==> src/rtl/btn_pkg.sv <==
// ============================================================================
// Module      : btn_pkg
// Description : Shared constants for the push-button conditioner and the
//               quick/slow mode FSM (default timings, channel encoding).
// Revision    : 1.0 - initial release
// ============================================================================
`default_nettype none

package btn_pkg;
  localparam int unsigned BTN_STABLE_DEFAULT = 1_000_000;
  localparam int unsigned BTN_REPEAT_DEFAULT = 50_000_000;

  // Channel encoding, also used by the mode FSM as its speed select
  localparam logic        BTN_QUICK = 1'b0;
  localparam logic        BTN_SLOW  = 1'b1;
  localparam int unsigned BTN_NUM   = 2;

  typedef logic [BTN_NUM-1:0] btn_vec_t;
endpackage

`default_nettype wire

==> src/rtl/btn_channel.sv <==
// ============================================================================
// Module      : btn_channel
// Description : One button: 2-flop synchroniser, stable-time debounce and
//               rising-edge pulse. Optional auto-repeat with BTN_REPEAT_EN.
// Revision    : 1.0 - initial release
// ============================================================================
`default_nettype none

module btn_channel
  import btn_pkg::*;
#(
  parameter int unsigned STABLE_CYCLES = BTN_STABLE_DEFAULT,
  parameter int unsigned CNT_W         = 20,
  parameter int unsigned REPEAT_CYCLES = BTN_REPEAT_DEFAULT,
  parameter int unsigned REP_W         = 26
) (
  input  logic clk,
  input  logic rst,
  input  logic btn_raw_i,
  output logic pulse_o
);

  localparam logic [CNT_W-1:0] STABLE_LAST = CNT_W'(STABLE_CYCLES - 1);

  logic             s1_q, s2_q;
  logic             db_q, db_d;
  logic [CNT_W-1:0] cnt_q, cnt_d;
  logic             pulse_q, pulse_d;

  // Any sample equal to the debounced level restarts the stable-time count
  always_comb begin
    db_d  = db_q;
    cnt_d = cnt_q;
    if (s2_q == db_q) begin
      cnt_d = '0;
    end else if (cnt_q == STABLE_LAST) begin
      db_d  = s2_q;
      cnt_d = '0;
    end else begin
      cnt_d = cnt_q + CNT_W'(1);
    end
  end

`ifdef BTN_REPEAT_EN
  localparam logic [REP_W-1:0] REP_LAST = REP_W'(REPEAT_CYCLES - 1);

  logic [REP_W-1:0] rep_q, rep_d;
  logic             rep_hit;

  assign rep_hit = db_q && (rep_q == REP_LAST);

  always_comb begin
    rep_d = rep_q + REP_W'(1);
    if (!db_q || rep_hit) begin
      rep_d = '0;
    end
  end

  always_ff @(posedge clk or negedge rst) begin
    if (!rst) begin
      rep_q <= '0;
    end else begin
      rep_q <= rep_d;
    end
  end

  // Gating with db_d suppresses a repeat landing on the release edge
  assign pulse_d = db_d && (!db_q || rep_hit);
`else
  logic rep_unused;
  assign rep_unused = ^{REPEAT_CYCLES, REP_W};
  assign pulse_d    = db_d && !db_q;
`endif

  always_ff @(posedge clk or negedge rst) begin
    if (!rst) begin
      s1_q    <= 1'b0;
      s2_q    <= 1'b0;
      db_q    <= 1'b0;
      cnt_q   <= '0;
      pulse_q <= 1'b0;
    end else begin
      s1_q    <= btn_raw_i;
      s2_q    <= s1_q;
      db_q    <= db_d;
      cnt_q   <= cnt_d;
      pulse_q <= pulse_d;
    end
  end

  assign pulse_o = pulse_q;

endmodule

`default_nettype wire

==> src/rtl/btn_conditioner.sv <==
// ============================================================================
// Module      : btn_conditioner
// Description : Conditions the raw quick/slow buttons into one-cycle pulses
//               for the mode FSM. Auto-repeat enabled by BTN_REPEAT_EN.
// Revision    : 1.0 - initial release
// ============================================================================
`default_nettype none

module btn_conditioner
  import btn_pkg::*;
#(
  parameter int unsigned STABLE_CYCLES = BTN_STABLE_DEFAULT,
  parameter int unsigned CNT_W         = 20,
  parameter int unsigned REPEAT_CYCLES = BTN_REPEAT_DEFAULT,
  parameter int unsigned REP_W         = 26
) (
  input  logic clk,
  input  logic rst,
  input  logic btn_quick_raw,
  input  logic btn_slow_raw,
  output logic quick_processed,
  output logic slow_processed
);

  btn_vec_t raw_vec;
  btn_vec_t pulse_vec;

  assign raw_vec[BTN_QUICK] = btn_quick_raw;
  assign raw_vec[BTN_SLOW]  = btn_slow_raw;

  // Channels are independent; simultaneous pulses are resolved downstream
  for (genvar g = 0; g < BTN_NUM; g++) begin : g_ch
    btn_channel #(
      .STABLE_CYCLES (STABLE_CYCLES),
      .CNT_W         (CNT_W),
      .REPEAT_CYCLES (REPEAT_CYCLES),
      .REP_W         (REP_W)
    ) u_channel (
      .clk       (clk),
      .rst       (rst),
      .btn_raw_i (raw_vec[g]),
      .pulse_o   (pulse_vec[g])
    );
  end

  assign quick_processed = pulse_vec[BTN_QUICK];
  assign slow_processed  = pulse_vec[BTN_SLOW];

endmodule

`default_nettype wire

==> config.mk <==
export PLATFORM = asap7
export DESIGN_NAME = btn_conditioner
export DESIGN_NICKNAME = d
export VERILOG_FILES = /design/src/rtl/btn_pkg.sv /design/src/rtl/btn_channel.sv /design/src/rtl/btn_conditioner.sv
export SDC_FILE = /design/constraint.sdc
export NUM_CORES = 1
export LEC_CHECK = 0
export CORE_MARGIN = 2.5
export CORE_UTILIZATION = 50
export CORNER = WC
export DETAILED_ROUTE_END_ITERATION = 10
export DONT_BUFFER_PORTS = 1
export PLACE_DENSITY = 0.68
export REMOVE_ABC_BUFFERS = 1
export SYNTH_ARGS = -nofsm -noshare
export SYNTH_HDL_FRONTEND = slang
export SYNTH_SLANG_ARGS = --single-unit
==> constraint.sdc <==
# times in ps, capacitances in fF
create_clock -name clk -period 1070 [get_ports clk]
set_clock_uncertainty 20 [all_clocks]
set_input_delay 214 -clock clk [delete_from_list [all_inputs] [get_ports clk]]
set_output_delay 214 -clock clk [all_outputs]
set_load 5 [all_outputs]
# Word-level counts from Yosys, hierarchy flattened
# Index checks and enable logic that the tools add are counted.
[op_classes]
addsub = 2
eq_ne = 4
mux = 8
reduce_logical = 4
[ops]
columns = ["cell", "n"]
rows = [
  ["$mux 20", 4],
  ["$add 20x1->20 const B", 2],
  ["$eq 20x20->1 const B", 2],
  ["$mux 1", 4],
  ["$eq 1x1->1", 2],
  ["$logic_and 1x1->1", 2],
  ["$logic_not 1->1", 2],
]
[totals]
reg_bits = 48
input_bits = 4

# Logic depth before layout (Yosys ltp)
# Gate-level depths: netlist of run 1.
[depth]
depth_word = 4
ltp_mapped = 7
depth_no_buf = 4

# Cells and area by module
# Synthesis of run 1 repeated with hierarchy kept, for this count alone.
[hier_totals]
hier_cells = 254
area_unflattened_um2 = 39.220
[modules_own_cells]
columns = ["module", "n_inst", "cells_per_inst", "area_each_um2", "seq_area_each_um2"]
rows = [
  ["btn_channel", 2, 127, 19.610, 9.098],
]

# Least setup slack after synthesis of run 1
# Ideal clock, no wire load.
[synth_path]
path_type = "register -> register"
start = "reg g_ch[1].u_channel.cnt_q[0]"
end = "reg g_ch[1].u_channel.cnt_q[16]"
setup_time_ps = 33.3
arrival_ps = 394.6
path_slack_ps = 622.1
path_stages_with_launch = 8
n_path_buf = 3
path_cell_list = "DFFASRHQNx1 OR4x1 BUFx2 OR3x1 BUFx2 OAI21x1 OA211x2 BUFx2"
[synth_via]
elab_chain_cells = 3
word_cells_on_any_way = 4
classes_between = "add/sub: 1; eq/ne: 1; mux: 2"
[synth_rtl]
columns = ["element", "line", "source"]
rows = [
  ["from (decl)", "btn_channel.sv:27", "logic [CNT_W-1:0] cnt_q, cnt_d;"],
  ["from (signal assigned)", "btn_channel.sv:86", "cnt_q <= cnt_d;"],
  ["$add 20x1->20 or $eq 20x20->1 (tied branches)", "btn_channel.sv:40, btn_channel.sv:36", ""],
  ["$mux 20 *", "btn_channel.sv:36", "end else if (cnt_q == STABLE_LAST) begin"],
  ["$mux 20 *", "btn_channel.sv:34", "if (s2_q == db_q) begin"],
  ["via g_ch[1].u_channel.cnt_d[16]", "btn_channel.sv:27", ""],
]
# Mark *: on every way through the listed nets, which the timed path passes. The rest lies on a longest branch.

# Worst setup path after layout of run 1
[layout_path]
start = "reg g_ch[0].u_channel.cnt_q[0]"
end = "reg g_ch[0].u_channel.cnt_q[17]"
[layout_via]
elab_chain_cells = 3
word_cells_on_any_way = 4
classes_between = "add/sub: 1; eq/ne: 1; mux: 2"
[layout_rtl]
columns = ["element", "line"]
rows = [
  ["from (decl)", "btn_channel.sv:27"],
  ["from (signal assigned)", "btn_channel.sv:86"],
  ["$add 20x1->20 or $eq 20x20->1 (tied branches)", "btn_channel.sv:40, btn_channel.sv:36"],
  ["$mux 20 *", "btn_channel.sv:36"],
  ["$mux 20 *", "btn_channel.sv:34"],
]
# Every way passes the cells marked *; elsewhere a longest branch is shown, timed or not.

==> key figures, run 1 <==
Synth
  – Ys async rst share: 1.00
  – Dominant synthesized flop cell: DFFASRHQNx1
  – Post-synth top area share: 0.512
  – Yosys warning total: 1
  – Mapped Cells: between 200 and 250
  – Number of distinct library cells after synthesis: 24
  – Seq/Total Area, Yosys: 0.512
  – Yosys reg bits: 48
  – Leading area contributor after synthesis: DFFASRHQNx1
  – Synth top area cells: DFFASRHQNx1 51%, AND3x1 6.4%, OAI21x1 4.9%, NAND2x1 4.4%, OR3x1 4.4%
  – Mapped Area: around 36 µm²
  – Synthesized area per cell: 0.156 µm²

Drt
  – DRT antenna net count: 0
  – First DRT Iteration DRCs: 34
  – M4 wire length: just over 40 µm
  – M2 wire length: between 200 and 250 µm
  – DRC: 0
  – Wire per inst: about 1.6 µm
  – M3 Routed Length: ~250 µm
  – Drt pass-1 iters: 2
  – DR vias: between 2000 and 2500
  – Vias per cell: between 6 and 7
  – Final wirelength: around 530 µm

Worst setup path
  – Critical path class: reg -> reg
  – CP arrival: around 570 ps
  – Crit-path max FO: 12
  – Worst EP required: 1136 ps
  – Reg2reg setup slack: 567 ps
  – CP startpoint kind: register
  – Setup crit end kind: register

Global route
  – First-pass GRT wire length: ~910 µm
  – Gr ovfl total: 0
  – Gr usage total: 0.0368
  – Vias in the first global route: ~2000
  – Largest net degree at the start of global routing: 49

STA
  – Tmin final: about 500 ps
  – Max Fclk: 1990 MHz
  – Fin. Hold Viols: 0
  – Post-route clock period utilization: 0.471
  – Final setup viols: 0
  – Worst Tran Pin Value: roughly 150 ps
  – RSZ-0062 raised after global routing: no
  – Final worst setup slack: between 500 and 600 ps
  – Max Slew Vio Count: 0
  – Final TNS setup: 0 ps
  – Relative slew slack: 0.525

Layout
  – Fraction of layout cells with a size suffix above 1: 0.164
  – Non-filler cells, final: ~330
  – # diodes: 0
  – # nets final: 272
  – Commonest non-fill, non-tap cells in the layout: 48 x DFFASRHQNx1, 48 x TIEHIx1, 26 x AND3x1
  – Area Growth Syn to Fin: 9.89%

Placed design
  – Cells after DPL: 321
  – Detail Placement HPWL: between 300 and 400 µm
  – DP Worst Slack: 578 ps
  – Port Buf Inserts: 0
  – GP Congestion: around 0.53

CTS
  – CTS tree: built
  – # H-tree levels: 2
  – CTS resizes: 0
  – Setup Fix Bufs, Post-CTS: 0
  – Hold bufs inserted after CTS: 0
  – TritonCTS Buffers: 5
  – Clock sinks: 48
  – CTS root buffer: BUFx2
  – Skew-Pair Late Insertion Delay: a little under 90 ps
  – Clk slew on worst S/H paths: about 73 ps
  – Max clock buf depth: 2

Die
  – Die X: roughly 13 µm
  – Core Box Area: between 60 and 70 µm²
  – Starting density of the core: 0.524
  – Row count: 30
  – Die height: around 13 µm
  – Num ports: 6
  – Die area: 180 µm²

Outcome
  – Status: finished, final reports clean

Power and ir drop
  – Leakage power: 345 nW
  – Power Density: around 1300 nW/µm²
  – VDD IR max: ~770 µV

Hold path
  – Hold Crit Class: reg -> reg

Run
  – Max-capacitance violation count: 0
routing by layer:
metal | part of all wire | vias to the layer above | track usage
M7 | 0 | - | 0
M1 | - | 822 | -
M6 | 0 | 0 | 0
M2 | 0.43 | 1246 | 0.0880
M3 | 0.47 | 87 | 0.0688
M4 | 0.077 | 12 | 0.0125
M5 | 0.021 | 0 | 0.0101
logic make-up (layout without fill, tap and decap cells):
logic type,after synthesis,count (layout),share of synthesized area
and+or+nand+nor,108,108,0.289
xor gates and xnor gates,9,9,0.0406
buffers and inverters,33,28,0.0575
AOI/OAI and AO/OA,28,28,0.0993
DFF,48,48,0.512
other,1,48,0.00123
Yosys cell counts, drive strengths merged, types with 4 or more instances:
library cell and instances:
AND4 4, OAI21 15, INV 20, AND2 9
BUF 13, OR4 13, DFFASRHQN 48, XOR2 7
AND3 26, OR5 7, OA211 7, NOR3 4
OR3 18, OR2 6, NAND2 18
registers in the layout, summed over array words and instances (netlist names):
signal,flops
g_ch.u_channel.cnt_q,40
g_ch.u_channel.s2_q,2
g_ch.u_channel.s1_q,2
g_ch.u_channel.db_q,2
g_ch.u_channel.pulse_o,2
path summary, 6_finish.rpt:
| check | from | end | cells after the start |
|---|---|---|---|
| max | g_ch[0].u_channel.cnt_q[0] | g_ch[0].u_channel.cnt_q[17] | 4 |
| min | g_ch[1].u_channel.s1_q | g_ch[1].u_channel.s2_q | 1 |
| max reg2reg | g_ch[0].u_channel.cnt_q[0] | g_ch[0].u_channel.cnt_q[17] | 4 |
| min reg2reg | g_ch[1].u_channel.s1_q | g_ch[1].u_channel.s2_q | 1 |
| max in group asynchronous | rst | g_ch[1].u_channel.cnt_q[12] | 0 |
| min in group asynchronous | rst | g_ch[1].u_channel.cnt_q[5] | 0 |
critical path, cell delays in order (launching register included):
cell and delay [ps]:
DFFASRHQNx1 129, OR5x1 136, OR5x1 94, OA31x2 58
OA211x2 65
stage by stage:
stage | utilization | hold WS, ps | cell area (µm²) | total power, W
2_1_floorplan | - | 47.2 | 36.4 | 0.0000288
6_report | 0.576 | 32.1 | 39.0 | 0.0000526
3_3_place_gp | 0.563 | 47.5 | 38.2 | 0.0000291
3_5_place_dp | 0.563 | 48.3 | 38.2 | 0.0000291
5_1_grt | 0.576 | 34.2 | 39.0 | 0.0000544
4_1_cts | 0.576 | 34.8 | 39.0 | 0.0000529
report_power, final:
part           leakage, nW  internal, W  switching, W
Combinational          240   0.00000102    0.00000183
Clock                 15.0    0.0000105     0.0000138
Sequential            90.4    0.0000245   0.000000669
Total                  345    0.0000360     0.0000163
area by class of cell:
cell class                      count  area, µm²
Tap cell                           60       1.75
Fill cell                         364       28.8
Clock buffer                        7      0.773
Tie cell                           48       2.10
Multi-Input combinational cell    145       15.2
Inverter                           20      0.875
Clock inverter                      1      0.102
Sequential cell                    48       18.2
Power figures use the tool's default switching activity.
==> run 2: changes to the inputs <==
==> constraint.sdc (replaced) <==
# times in ps, capacitances in fF
create_clock -name clk -period 475 [get_ports clk]
set_clock_uncertainty 20 [all_clocks]
set_input_delay 95 -clock clk [delete_from_list [all_inputs] [get_ports clk]]
set_output_delay 95 -clock clk [all_outputs]
set_load 5 [all_outputs]
==> key figures, run 2 (synthesis results as in run 1) <==
Outcome
  – Status: finished, final reports clean

STA
  – Post-route clock period utilization: 0.943
  – RSZ-0062 raised after global routing: no
  – Final setup viols: 0
  – Max Slew Vio Count: 0
  – Worst Tran Pin Value: 152 ps
  – Tmin final: around 450 ps
  – Max Fclk: 2230 MHz
  – Relative slew slack: 0.525
  – Fin. Hold Viols: 0
  – Final TNS setup: 0 ps

Global route
  – Vias in the first global route: 2033
  – Largest net degree at the start of global routing: between 40 and 50
  – First-pass GRT wire length: about 900 µm
  – Gr usage total: 0.0381
  – Gr ovfl total: 0

Worst setup path
  – Slowest cell on the critical path: DFFASRHQNx1
  – Critical path class: reg -> reg
  – Launching point of the worst reg2reg path: g_ch[0].u_channel.cnt_q[3]
  – CP arrival: a little under 500 ps
  – Reg2reg setup slack: 27 ps
  – Worst setup endpoint: g_ch[0].u_channel.cnt_q[11]
  – Crit-path max FO: 9
  – Reg2reg end: g_ch[0].u_channel.cnt_q[11]
  – Reg2reg path depth: 5
  – Worst-path cell chain: OR5x1, BUFx2, OR3x1, XNOR2x2, AND2x2
  – CP startpoint kind: register
  – Worst Setup SP: g_ch[0].u_channel.cnt_q[3]
  – Crit-path max cell delay: around 110 ps
  – Worst EP required: just over 500 ps
  – Setup crit end kind: register

Layout
  – Area Growth Syn to Fin: 14.0%
  – Fraction of layout cells with a size suffix above 1: 0.224
  – Area of the multi-input gates: 15.2 µm²
  – # diodes: 0
  – Commonest non-fill, non-tap cells in the layout: 48 x DFFASRHQNx1, 48 x TIEHIx1, 26 x AND3x1
  – Register area: ~18 µm²
  – Biggest register: g_ch.u_channel.cnt_q
  – Largest register FFs: 40
  – Final instance area: just over 40 µm²
  – Non-filler cells, final: 350
  – Utilization after layout: 0.597
  – # nets final: ~290
  – # fillers: 358

Die
  – Row count: 30
  – Die area: ~180 µm²
  – Starting density of the core: 0.524
  – Num ports: 6
  – Core Box Area: around 68 µm²
  – Die height: around 13 µm
  – Die X: around 13 µm

Placed design
  – Cells after DPL: between 300 and 400
  – DP Area: between 30 and 40 µm²
  – GP Congestion: 0.541
  – Detail Placement HPWL: 390 µm
  – Port Buf Inserts: 0

Drt
  – First DRT Iteration DRCs: 63
  – Drt pass-1 iters: 2
  – Final wirelength: 549 µm
  – M3 Routed Length: between 200 and 300 µm
  – Uppermost layer routed: M5
  – DR vias: between 2000 and 2500
  – Vias per cell: about 6.3
  – Wire per inst: roughly 1.6 µm
  – M4 wire length: between 30 and 40 µm
  – DRC: 0
  – M2 wire length: approximately 230 µm
  – DRT antenna net count: 0

Hold path
  – Hold Crit Class: in -> async

CTS
  – Skew-Pair Late Insertion Delay: around 85 ps
  – Clk slew on worst S/H paths: a little over 70 ps
  – Clock sinks: 48
  – Hold bufs inserted after CTS: 6
  – TritonCTS Buffers: 5
  – Setup Fix Bufs, Post-CTS: 0
  – Max clock buf depth: 2
  – # H-tree levels: 2
  – CTS root buffer: BUFx2
  – CTS tree: built

Power and ir drop
  – Power Density: approximately 2800 nW/µm²
  – Leakage power: 370 nW
  – VDD IR max: ~1200 µV

Run
  – Max-capacitance violation count: 0
## run 2: worst max-delay path: cells and delay by family (launching register included)
family | cells | cell delay [ps]
XOR/XNOR | 1 | 49
buffers and inverters | 1 | 60
flip-flops | 1 | 114
AND/OR/NAND/NOR | 3 | 183
## run 2: worst min path at each step
| stage | slack [ps] | to | start |
|---|---|---|---|
| 6_report | 7 | g_ch[0].u_channel.cnt_q[8] | rst |
| 5_1_grt | 8 | g_ch[1].u_channel.cnt_q[1] | rst |
| 4_1_cts | 0.2 | g_ch[0].u_channel.s1_q | btn_quick_raw |
| 3_5_place_dp | 48 | g_ch[0].u_channel.s2_q | g_ch[0].u_channel.s1_q |
| 3_3_place_gp | 48 | g_ch[1].u_channel.s2_q | g_ch[1].u_channel.s1_q |
| 2_1_floorplan | 47 | g_ch[0].u_channel.cnt_q[0] | rst |
## run 2: metal layers
metal	vias up	track usage
M6	0	0
M7	-	0
M5	0	0.0119
M2	1250	0.0907
M1	864	-
M3	94	0.0729
M4	13	0.00945
## run 2: power breakdown
group,internal [W],total (W),switching [W]
Sequential,0.0000551,0.0000563,0.00000114
Combinational,0.00000349,0.0000104,0.00000661
Clock,0.0000172,0.0000474,0.0000302
## run 2: area by class of cell
cell class | instances | area share
sequential | 48 | 0.449
clock buffer | 6 | 0.0140
timing repair buffer | 21 | 0.0396
tap | 60 | 0.0432
inverter | 20 | 0.0216
clock inverter | 2 | 0.00396
tie | 48 | 0.0519
multi-input combinational | 145 | 0.376
## run 2: metrics by stage
| stage | hold slack (ps) | total power, W | setup WS (ps) |
|---|---|---|---|
| after floorplan | 46.8 | 0.0000644 | 5.85 |
| after global placement | 47.6 | 0.0000656 | 39.5 |
| after detailed placement | 47.9 | 0.0000657 | 35.2 |
| after CTS | 0.220 | 0.000115 | 25.6 |
| after global routing | 7.58 | 0.000118 | 15.8 |
| final | 6.76 | 0.000114 | 27.0 |
==> run 3: changes to the inputs <==
--- a/config.mk
+++ b/config.mk
@@ -5,6 +5,7 @@
 export SDC_FILE = /design/constraint.sdc
 export NUM_CORES = 1
 export LEC_CHECK = 0
+export ABC_AREA = 1
 export CORE_MARGIN = 2.5
 export CORE_UTILIZATION = 50
 export CORNER = WC
==> key figures, run 3 <==
Outcome
  – Status: finished, final reports clean

Worst setup path
  – Critical path class: reg -> reg
  – CP startpoint kind: register
  – Worst EP required: slightly above 500 ps
  – CP arrival: between 400 and 500 ps
  – Crit-path max FO: 6
  – Setup crit end kind: register

Drt
  – First DRT Iteration DRCs: between 40 and 50
  – M3 Routed Length: ~290 µm
  – Vias per cell: just under 6
  – Wire per inst: between 1 and 1.5 µm
  – M4 wire length: between 40 and 50 µm
  – DR vias: around 2400
  – DRC: 0
  – Drt pass-1 iters: 2
  – DRT antenna net count: 0
  – Final wirelength: approximately 600 µm
  – M2 wire length: roughly 260 µm

CTS
  – CTS tree: built
  – TritonCTS Buffers: 5
  – Setup Fix Bufs, Post-CTS: 0
  – Clock sinks: 48
  – Clk slew on worst S/H paths: between 60 and 70 ps
  – CTS root buffer: BUFx2
  – Hold bufs inserted after CTS: 6
  – Max clock buf depth: 2
  – # H-tree levels: 2
  – Skew-Pair Late Insertion Delay: about 83 ps

STA
  – Tmin final: roughly 420 ps
  – Final setup viols: 0
  – Final worst hold slack: around 11 ps
  – RSZ-0062 raised after global routing: no
  – Fin. Hold Viols: 0
  – Final TNS setup: 0 ps
  – Post-route clock period utilization: 0.892
  – Max Slew Vio Count: 0
  – Relative slew slack: 0.504
  – Worst Tran Pin Value: between 150 and 200 ps
  – Max Fclk: 2360 MHz

Power and ir drop
  – Leakage power: a little under 400 nW
  – Design Power: approximately 0.00011 W
  – Power Density: 2480 nW/µm²
  – VDD IR max: 982 µV

Placed design
  – DP Area: 43.9 µm²
  – Port Buf Inserts: 0
  – GP Congestion: approximately 0.53
  – Detail Placement HPWL: between 400 and 500 µm

Global route
  – Vias in the first global route: ~2300
  – Gr ovfl total: 0
  – M4 GRT Util: 0.0126
  – Global-route M2 utilization: 0.0993
  – Largest net degree at the start of global routing: 49
  – First-pass GRT wire length: approximately 1100 µm
  – Busiest grt layer: M2
  – GR Util M3: 0.0749
  – Gr usage total: 0.0401

Synth
  – Mapped Cells: 280
  – Leading area contributor after synthesis: DFFASRHQNx1
  – Post-synth top area share: 0.453
  – Number of distinct library cells after synthesis: 26
  – Cell with the most instances after synthesis: DFFASRHQNx1
  – Synthesized area per cell: roughly 0.14 µm²
  – Most frequent cells after synthesis: 48 x DFFASRHQNx1, 40 x NOR2x1, 38 x INVx1, 35 x NAND2x1, 20 x AND3x1
  – Yosys warning total: 1
  – Mapped Area: approximately 40 µm²
  – Dominant synthesized flop cell: DFFASRHQNx1
  – Synth top area cells: DFFASRHQNx1 45%, NOR2x1 8.7%, NAND2x1 7.6%, AOI21x1 4.6%, AND3x1 4.4%
  – Yosys reg bits: 48
  – Seq/Total Area, Yosys: 0.453
  – Ys async rst share: 1.00

Layout
  – Largest register FFs: 40
  – Fraction of layout cells with a size suffix above 1: 0.178
  – Utilization after layout: 0.588
  – # diodes: 0
  – # fillers: ~460
  – Final instance area: between 40 and 50 µm²
  – # nets final: 346
  – Area Growth Syn to Fin: 12.5%
  – Commonest non-fill, non-tap cells in the layout: 48 x DFFASRHQNx1, 48 x TIEHIx1, 40 x NOR2x1
  – Biggest register: g_ch.u_channel.cnt_q

Die
  – Row count: 32
  – Starting density of the core: 0.522
  – Die X: between 10 and 15 µm
  – Die height: approximately 14 µm
  – Core Box Area: slightly below 80 µm²
  – Num ports: 6
  – Die area: between 150 and 200 µm²

Run
  – Max-capacitance violation count: 0

Hold path
  – Hold Crit Class: in -> async
run 3: changes by cell type after synthesis, moves of 8 or more:
cell,change
NAND2x1,+17
NOR2x1,+38
OR3x1,-13
INVx1,+18
NOR2x2,+9
OR4x1,-12
BUFx2,-10
NAND2x2,+8
AOI21x1,+16
run 3: final timing paths:
| check | from | endpoint | slack (ps) | cells after the start |
|---|---|---|---|---|
| worst min register to register | g_ch[1].u_channel.s1_q | g_ch[1].u_channel.s2_q | 46 | 1 |
| worst min-delay path | rst | g_ch[0].u_channel.cnt_q[3] | 11 | 2 |
| worst max register to register | g_ch[1].u_channel.cnt_q[0] | g_ch[1].u_channel.cnt_q[14] | 51 | 8 |
| max in group asynchronous | rst | g_ch[1].u_channel.cnt_q[12] | 376 | 2 |
| worst max-delay path | g_ch[1].u_channel.cnt_q[0] | g_ch[1].u_channel.cnt_q[14] | 51 | 8 |
| min in group clk | btn_quick_raw | g_ch[0].u_channel.s1_q | 32 | 3 |
run 3: through the flow:
step                      setup slack, ps  cells
after floorplan                      82.7    324
after global placement               62.4    391
after detailed placement             59.8    391
after CTS                            49.1    404
after global routing                 31.3    406
final                                51.3    406
run 3: cell families (layout without fill, tap and decap cells):
logic type                after synthesis  count (layout)  synth area share
buffers and inverters                  44              59            0.0566
xor gates and xnor gates                6               6            0.0239
DFF                                    48              48             0.453
AOI/OAI and AO/OA                      38              38             0.107
other                                   1              48           0.00109
and+or+nand+nor                       143             143             0.359
run 3: final cells by class:
cell class | count | area (µm²) | area share
tie | 48 | 2.10 | 0.0464
timing repair buffer | 11 | 0.904 | 0.0200
tap | 64 | 1.87 | 0.0413
sequential | 48 | 18.2 | 0.402
inverter | 41 | 1.84 | 0.0406
multi-input combinational | 187 | 19.7 | 0.435
clock buffer | 7 | 0.642 | 0.0142
run 3: power breakdown:
| part | internal [W] | switching, W |
|---|---|---|
| Sequential | 0.0000549 | 0.00000139 |
| Clock | 0.0000170 | 0.0000281 |
| Combinational | 0.00000284 | 0.00000755 |
run 3: worst max-delay path, cell delays in order (launching register included):
cell         delay, ps
DFFASRHQNx1        121
NOR2x2              35
NAND2x2             41
NOR2x2              36
NAND2x2             35
NOR2x2              39
NAND2x2             32
NAND2x2             21
NOR2x2              15
run 3: per-layer routing:
metal  up-vias  part of all wire
M1         952                 -
M2        1358              0.44
M3          70              0.48
M4           9             0.071
M5           0             0.012
M6           0                 0
M7           -                 0
